==> src/rtl/iq_sweep_ctrl_if.sv <==
// Result handshake between the sweep controller and its consumer:
// one accumulated I/Q pair per sweep point.
interface iq_sweep_ctrl_if #(
    parameter int unsigned OUTPUT_WIDTH = 12,
    parameter int unsigned CNT_WIDTH    = 16
);
    logic                                 res_valid;
    logic                                 res_ready;
    logic signed [OUTPUT_WIDTH+CNT_WIDTH-1:0] res_I;
    logic signed [OUTPUT_WIDTH+CNT_WIDTH-1:0] res_Q;
    logic [CNT_WIDTH-1:0]                 res_idx;

    modport master (output res_valid, res_I, res_Q, res_idx, input res_ready);
    modport slave  (input res_valid, res_I, res_Q, res_idx, output res_ready);
endinterface

==> src/rtl/iq_sweep_ctrl.sv <==
// Frequency-sweep sequencer: retunes the mixer per point, waits for settling,
// accumulates I/Q samples and hands each point's sums out over a valid/ready port.
module iq_sweep_ctrl #(
    parameter int unsigned PHASE_WIDTH  = 32,
    parameter int unsigned OUTPUT_WIDTH = 12,
    parameter int unsigned CNT_WIDTH    = 16
) (
    input  logic                           clk_in,
    input  logic                           RST_n,
    input  logic                           start,
    input  logic                           abort,
    input  logic [PHASE_WIDTH-1:0]         f_start,
    input  logic [PHASE_WIDTH-1:0]         f_step,
    input  logic [CNT_WIDTH-1:0]           n_points,
    input  logic [CNT_WIDTH-1:0]           settle_cyc,
    input  logic [CNT_WIDTH-1:0]           acq_len,
    output logic [PHASE_WIDTH-1:0]         Fre_word,
    input  logic                           iq_valid,
    input  logic signed [OUTPUT_WIDTH-1:0] I_in,
    input  logic signed [OUTPUT_WIDTH-1:0] Q_in,
    output logic                           busy,
    output logic                           done,
    iq_sweep_ctrl_if.master                res
);
    localparam int unsigned AccWidth = OUTPUT_WIDTH + CNT_WIDTH;

    typedef enum logic [2:0] {StIdle, StTune, StSettle, StAcq, StReport, StDone} state_e;

    state_e                     state_q;
    logic [PHASE_WIDTH-1:0]     f_start_q, f_step_q, fre_word_q;
    logic [CNT_WIDTH-1:0]       n_points_q, settle_q, acq_len_q;
    logic [CNT_WIDTH-1:0]       idx_q, settle_cnt_q, acq_cnt_q;
    logic signed [AccWidth-1:0] acc_i_q, acc_q_q;
    logic                       res_valid_q, busy_q, done_q;

    logic [CNT_WIDTH-1:0]       acq_target;
    logic                       settle_last, acq_last, point_last;
    logic signed [AccWidth-1:0] i_ext, q_ext;

    // acq_len of zero still takes one sample per point
    assign acq_target  = (acq_len_q == '0) ? CNT_WIDTH'(1) : acq_len_q;
    assign settle_last = (settle_q == '0) || (settle_cnt_q == settle_q - CNT_WIDTH'(1));
    assign acq_last    = (acq_cnt_q == acq_target - CNT_WIDTH'(1));
    assign point_last  = (idx_q == n_points_q - CNT_WIDTH'(1));
    assign i_ext       = {{CNT_WIDTH{I_in[OUTPUT_WIDTH-1]}}, I_in};
    assign q_ext       = {{CNT_WIDTH{Q_in[OUTPUT_WIDTH-1]}}, Q_in};

    always_ff @(posedge clk_in or negedge RST_n) begin
        if (!RST_n) begin
            state_q      <= StIdle;
            f_start_q    <= '0;
            f_step_q     <= '0;
            fre_word_q   <= '0;
            n_points_q   <= '0;
            settle_q     <= '0;
            acq_len_q    <= '0;
            idx_q        <= '0;
            settle_cnt_q <= '0;
            acq_cnt_q    <= '0;
            acc_i_q      <= '0;
            acc_q_q      <= '0;
            res_valid_q  <= 1'b0;
            busy_q       <= 1'b0;
            done_q       <= 1'b0;
        end else if (abort) begin
            // Tuning word and accumulators are left as they are
            state_q     <= StIdle;
            res_valid_q <= 1'b0;
            busy_q      <= 1'b0;
            done_q      <= 1'b0;
        end else begin
            case (state_q)
                StIdle: begin
                    if (start && (n_points != '0)) begin
                        f_start_q  <= f_start;
                        f_step_q   <= f_step;
                        n_points_q <= n_points;
                        settle_q   <= settle_cyc;
                        acq_len_q  <= acq_len;
                        idx_q      <= '0;
                        busy_q     <= 1'b1;
                        state_q    <= StTune;
                    end
                end
                StTune: begin
                    fre_word_q   <= (idx_q == '0) ? f_start_q : fre_word_q + f_step_q;
                    acc_i_q      <= '0;
                    acc_q_q      <= '0;
                    acq_cnt_q    <= '0;
                    settle_cnt_q <= '0;
                    state_q      <= StSettle;
                end
                StSettle: begin
                    if (settle_last) begin
                        state_q <= StAcq;
                    end else begin
                        settle_cnt_q <= settle_cnt_q + CNT_WIDTH'(1);
                    end
                end
                StAcq: begin
                    if (iq_valid) begin
                        acc_i_q   <= acc_i_q + i_ext;
                        acc_q_q   <= acc_q_q + q_ext;
                        acq_cnt_q <= acq_cnt_q + CNT_WIDTH'(1);
                        if (acq_last) begin
                            res_valid_q <= 1'b1;
                            state_q     <= StReport;
                        end
                    end
                end
                StReport: begin
                    if (res.res_ready) begin
                        res_valid_q <= 1'b0;
                        if (point_last) begin
                            done_q  <= 1'b1;
                            state_q <= StDone;
                        end else begin
                            idx_q   <= idx_q + CNT_WIDTH'(1);
                            state_q <= StTune;
                        end
                    end
                end
                StDone: begin
                    done_q  <= 1'b0;
                    busy_q  <= 1'b0;
                    state_q <= StIdle;
                end
                default: begin
                    state_q <= StIdle;
                end
            endcase
        end
    end

    assign Fre_word      = fre_word_q;
    assign busy          = busy_q;
    assign done          = done_q;
    assign res.res_valid = res_valid_q;
    assign res.res_I     = acc_i_q;
    assign res.res_Q     = acc_q_q;
    assign res.res_idx   = idx_q;
endmodule

==> src/flat_wrapper.sv <==
// flat-port wrapper written by rule: the top's interface ports become plain ports
module iq_sweep_ctrl_flat 
#(
    parameter int unsigned PHASE_WIDTH  = 32,
    parameter int unsigned OUTPUT_WIDTH = 12,
    parameter int unsigned CNT_WIDTH    = 16
)
  (clk_in, RST_n, start, abort, f_start, f_step, n_points, settle_cyc, acq_len, Fre_word, iq_valid, I_in, Q_in, busy, done, res_res_valid, res_res_I, res_res_Q, res_res_idx, res_res_ready);
  iq_sweep_ctrl_if #(.OUTPUT_WIDTH(OUTPUT_WIDTH), .CNT_WIDTH(CNT_WIDTH)) res_i ();
  input  logic clk_in;
  input  logic RST_n;
  input  logic start;
  input  logic abort;
  input  logic [PHASE_WIDTH-1:0] f_start;
  input  logic [PHASE_WIDTH-1:0] f_step;
  input  logic [CNT_WIDTH-1:0] n_points;
  input  logic [CNT_WIDTH-1:0] settle_cyc;
  input  logic [CNT_WIDTH-1:0] acq_len;
  output logic [PHASE_WIDTH-1:0] Fre_word;
  input  logic iq_valid;
  input  logic signed [OUTPUT_WIDTH-1:0] I_in;
  input  logic signed [OUTPUT_WIDTH-1:0] Q_in;
  output logic busy;
  output logic done;
  output wire logic [$bits(res_i.res_valid)-1:0] res_res_valid;
  output wire logic [$bits(res_i.res_I)-1:0] res_res_I;
  output wire logic [$bits(res_i.res_Q)-1:0] res_res_Q;
  output wire logic [$bits(res_i.res_idx)-1:0] res_res_idx;
  input wire logic [$bits(res_i.res_ready)-1:0] res_res_ready;
  assign res_res_valid = res_i.res_valid;
  assign res_res_I = res_i.res_I;
  assign res_res_Q = res_i.res_Q;
  assign res_res_idx = res_i.res_idx;
  assign res_i.res_ready = res_res_ready;
  iq_sweep_ctrl #(.PHASE_WIDTH(PHASE_WIDTH), .OUTPUT_WIDTH(OUTPUT_WIDTH), .CNT_WIDTH(CNT_WIDTH)) u_core (.clk_in(clk_in), .RST_n(RST_n), .start(start), .abort(abort), .f_start(f_start), .f_step(f_step), .n_points(n_points), .settle_cyc(settle_cyc), .acq_len(acq_len), .Fre_word(Fre_word), .iq_valid(iq_valid), .I_in(I_in), .Q_in(Q_in), .busy(busy), .done(done), .res(res_i));
endmodule
==> config.mk <==
export PLATFORM = ihp-sg13g2
export DESIGN_NAME = iq_sweep_ctrl_flat
export DESIGN_NICKNAME = d
export VERILOG_FILES = /design/src/rtl/iq_sweep_ctrl_if.sv /design/src/rtl/iq_sweep_ctrl.sv /design/src/flat_wrapper.sv
export SDC_FILE = /design/constraint.sdc
export NUM_CORES = 1
export LEC_CHECK = 0
export BUFFER_PORTS_ARGS = -buffer_cell sg13g2_buf_4
export CORE_AREA = 18 18 291 294
export DETAILED_ROUTE_END_ITERATION = 8
export DIE_AREA = 0 0 309 312
export PLACE_DENSITY_LB_ADDON = 0.15
export SLEW_MARGIN = 20
export SYNTH_ARGS = -nofsm -noshare
export SYNTH_HDL_FRONTEND = slang
export SYNTH_SLANG_ARGS = --single-unit
export TNS_END_PERCENT = 5
==> constraint.sdc <==
create_clock -name clk_in -period 2.9 [get_ports clk_in]
set_input_delay 0.29 -clock clk_in [delete_from_list [all_inputs] [get_ports clk_in]]
set_output_delay 0.29 -clock clk_in [all_outputs]
set_load 0.03 [all_outputs]
Word level (Yosys, flattened, before mapping)
Cells that the tools add are included.

Add/subtract/negate cells: 9. Eq/ne operators: 19. Mux-type cells: 34. Bitwise logic cells: 1. Reduce and logical (&&, ||, !) cells: 22.

Operators by type and width (number): $pmux W28 S2 (2); $mux W16 (6); $pmux W16 S2 (3); $add A28 B12 Y28 (2); $mux W28 (2); $add A16 B1 Y16 const B (3); $eq A16 B16 Y1 (3); $logic_not A16 Y1 (3); $sub A16 B1 Y16 const B (3); $add A32 B32 Y32 (1); $mux W32 (1); $mux W3 (7); $reduce_bool A16 Y1 (1); $pmux W3 S5 (1); $ne A3 B2 Y1 const B (4); $reduce_and A3 Y1 (4); $reduce_and A5 Y1 (2); $mux W1 (9); $reduce_bool A3 Y1 (3); $ne A2 B2 Y1 const B (4); $eq A3 B2 Y1 const B (2); $eq A3 B3 Y1 const B (2); $ne A3 B3 Y1 const B (2); $pmux W1 S2 (3); 9 further kinds (12).

Register bits: 254. Input bits: 142. Output and inout bits: 107. Word-level logic and storage cells: 100.

Logic depth before layout (Yosys ltp)
Depth in word-level cells: 8. Mapped depth: 19. Depth with buffers taken out: 12.

Least setup slack after synthesis
Ideal clock, no wire load.

Path type: reg2reg. From: register u_core.acq_len_q[1] (netlist name). To: register u_core.idx_q[12] (netlist: u_core.res.res_idx[12]). Library setup time: 128 ps. Arrival: 2249 ps. Data required time: 2772 ps. Slack: 523 ps. Cell stages (with the launch flop): 20. Period minus slack after synthesis: 2377 ps. Cell sequence: dfrbpq_1 > buf_8 > or3_1 > buf_4 > nor4_2 > and3_2 > buf_2 > a21oi_1 > or4_1 > a221oi_1 > a21o_2 > nand3_1 > a21o_1 > buf_4 > or4_1 > buf_4 > or2_1 > buf_8 > buf_16 > o21ai_1.

RTL lines: to (signal assigned) (line iq_sweep_ctrl.sv:118) `idx_q <= idx_q + CNT_WIDTH'(1);`; to (decl) (line iq_sweep_ctrl.sv:32) `logic [CNT_WIDTH-1:0] idx_q, settle_cnt_q, acq_cnt_q;`.

==> impl_metrics.csv <==
group,metric,value,unit
status,status,"finished, final reports clean",
route,vias,13493,
route,drt.antenna.violating_nets,0,
cts,cts_buffers,41,
cts,cts_tree,"done",
synthesis,ys_dominant_reg_cell,"dfrbpq_1",
worst_hold_path,hold_class,"in2reg",
worst_setup_path,cp.arrival,2.78,ns
sta,max-slew-margin-rel,70.5,%
placed_design,dp.cells,2084,
synthesis,syn-num-nets,2082,
sta,finClkSkew,0.0102,ns
sta,period_minus_slack,2.60,ns
flow_run,maxCapViolations,0,
power_and_ir_drop,power_density,462,nW/um2
cts,cts_resized,0,
worst_hold_path,hp-start,"abort",
floorplanning,die_y,312,um
power_and_ir_drop,power,0.0156,W
cts,htreeDepth,3,
layout,final_cells,2126,
worst_setup_path,cp.buffers_inverters,1,
worst_setup_path,cp.required,3.07,ns
grt,grt_max_degree,9,
synthesis,yosys_warnings,1,
sta,rsz0062_at_grt,"no",
sta,fanout_violations,0,
sta,tightest_slew,0.739,ns
worst_setup_path,worstSetupPathType,"reg2reg",
sta,holdWs,0.139,ns
worst_setup_path,reg2regPathDepth,13,
floorplanning,die-area,96400,um2
layout,final_cell_mix,"dfrbpq_1, buf_4, o21ai_1, nor2_1, buf_1",
route,routedWlPerCell,29.6,um
cts,root_buffer,"buf_8",
layout,drive_above_1_share,14.5,%
route,drt-initial-drc-count,673,
floorplanning,ios,249,
cts,clockBufferDepth,3,
worst_setup_path,cp_num_cells,13,
layout,layout.nets,2269,
worst_setup_path,rr_startpoint,"u_core.acq_len_q[1]$_DFFE_PN0P_",
synthesis,syn-instance-count,1940,
power_and_ir_drop,ir_drop,8560,uV
worst_setup_path,cp_slowest_cell,"or4_1",
synthesis,netlist_area,29500,um2
worst_setup_path,endpoint_kind,"flop",
worst_hold_path,min_to,"u_core.busy$_DFFE_PN0P_",
sta,fmax,384,MHz
synthesis,avgSynthCellArea,15.2,um2
worst_setup_path,crit_family,"simple AND/OR/NAND/NOR gates",
route,via_per_inst,6.35,
layout,area_delta_synth_final,14.7,%
sta,hold_violations,0,
layout,final_common_cell,"dfrbpq_1",
floorplanning,rows,72,
cts,numClockSinks,254,
cts,hold_buffers,0,
sta,drv_slew,0,
synthesis,synth_cell_type_count,34,
worst_setup_path,r2r_end,"u_core.res.res_idx[5]$_DFFE_PN0P_",
grt,grt_pass1_wl,97000,um
cts,clk_pin_slew,0.03,ns
worst_setup_path,crit_chain,"or3_1, or3_1, o21ai_1, or3_1, nand4_1, a221oi_1, a21o_2, nand3_1, a21o_1, or4_1, or2_1, buf_1, o21ai_1",
worst_setup_path,critPathMaxStageDelay,0.27,ns
placed_design,io_buffers,248,
grt,grt_usage,8.40,%
power_and_ir_drop,cellLeakagePower,2730,nW
route,drt_pass1_iterations,4,
floorplanning,coreArea,74200,um2
floorplanning,start_util,39.8,%
floorplanning,chipWidth,309,um
sta,setup_tns,0,ns
placed_design,place_congestion,0.513,
synthesis,synth_seq_cells,254,
placed_design,hpwl,49700,um
route,routed_wl,63000,um
grt,first_global_vias,14017,
worst_setup_path,crit_top_cell,"or3_1",
worst_setup_path,r2r_slack,0.30,ns
worst_hold_path,holdPathStages,2,
cts,postCtsSetupRepairBufs,0,
grt,overflow,0,
sta,finalSetupViolations,0,
worst_setup_path,cp-start-kind,"flop",
grt,antenna_found_initial,0,
cts,clock_latency,0.31,ns
route,drc,0,
layout,antenna_cells,0,
synthesis,ys_seq_area_share,42.2,%
floorplanning,taps,0,
sta,period_share,89.8,%
worst_setup_path,crit_fanout,7,
## cell usage after synthesis, drive strengths merged (24+ instances only)
library cell    n  area share, %
nand3          73            2.2
inv            82            1.5
nor4           34            1.5
buf           256            6.9
and2           44            1.4
a22oi          51            1.9
or2            25           0.77
dfrbpq        254             42
xnor2          71            3.5
mux2          139            8.5
nand2         119            2.9
a21o           63            2.7
nand4          29            1.1
nand2b         38            1.2
xor2           43            2.1
a21oi          82            2.5
nor3           62            2.0
nor2b          24           0.74
nor2          149            3.7
o21ai         209            6.4
## flip-flops by register name, indices dropped and copies added (netlist names)
signal	count
u_core.Fre_word	32
u_core.acq_cnt_q	16
u_core.settle_cnt_q	16
u_core.state_q	3
u_core.done	1
u_core.f_start_q	32
u_core.busy	1
u_core.res.res_I	28
u_core.n_points_q	16
u_core.res.res_valid	1
u_core.res.res_idx	16
u_core.res.res_Q	28
u_core.settle_q	16
u_core.acq_len_q	16
u_core.f_step_q	32
## final cells by class
type	instances	area (um2)
clock buffers	41	1660
inverters	82	446
flip-flops and latches	254	12400
fillers	4437	40400
clock inverters	1	7.26
multi-input cells	1348	14600
repair buffers	400	4720
## cell families (layout without fill, tap and decap cells)
kind of cell / after synthesis / count (layout) / share of synthesized area, %
simple gates: 676 / 676 / 21.0
buf+inv: 338 / 524 / 8.46
compound gates: 419 / 419 / 14.2
xor+xnor: 114 / 114 / 5.61
flops: 254 / 254 / 42.2
mux: 139 / 139 / 8.55
## worst register-to-register path: cells and delay by family, from the launching register on
family,cells,stage delay (ns)
AOI/OAI and AO/OA,5,0.87
buffers and inverters,1,0.17
DFF,1,0.20
and+or+nand+nor,7,1.23
## routing by layer
layer	up-vias	global-route usage [%]	wire (um)
Metal4	0	0	832
Metal2	6177	20.0	33000
Metal1	7172	-	-
Metal5	-	0	0
Metal3	144	14.1	29100
## power by group
part / internal [W] / switching [W]
Combinational: 0.00250 / 0.00280
Sequential: 0.00644 / 0.000982
Clock: 0.00183 / 0.00107
Total: 0.0108 / 0.00486
## stage by stage
stage	setup slack [ns]	util [%]	instance area, um2
after detailed placement	0.315	43.4	32200
after global routing	0.0682	45.6	33800
after global placement	0.384	43.4	32200
final	0.297	45.6	33800
after CTS	0.302	45.6	33800
after floorplan	0.523	-	29500
## how the worst max path moves through the flow
| stage | from | to | slack (ns) |
|---|---|---|---|
| after floorplan | u_core.acq_len_q[1]$_DFFE_PN0P_ | u_core.res.res_idx[12]$_DFFE_PN0P_ | 0.52 |
| after global placement | u_core.Fre_word[1]$_DFFE_PN0P_ | u_core.Fre_word[31]$_DFFE_PN0P_ | 0.38 |
| after detailed placement | u_core.acq_len_q[1]$_DFFE_PN0P_ | u_core.res.res_idx[5]$_DFFE_PN0P_ | 0.32 |
| after CTS | u_core.acq_len_q[1]$_DFFE_PN0P_ | u_core.res.res_idx[5]$_DFFE_PN0P_ | 0.30 |
| after global routing | u_core.acq_len_q[8]$_DFFE_PN0P_ | u_core.res.res_idx[5]$_DFFE_PN0P_ | 0.07 |
| final | u_core.acq_len_q[1]$_DFFE_PN0P_ | u_core.res.res_idx[5]$_DFFE_PN0P_ | 0.30 |
Power figures use the tool's default switching activity.
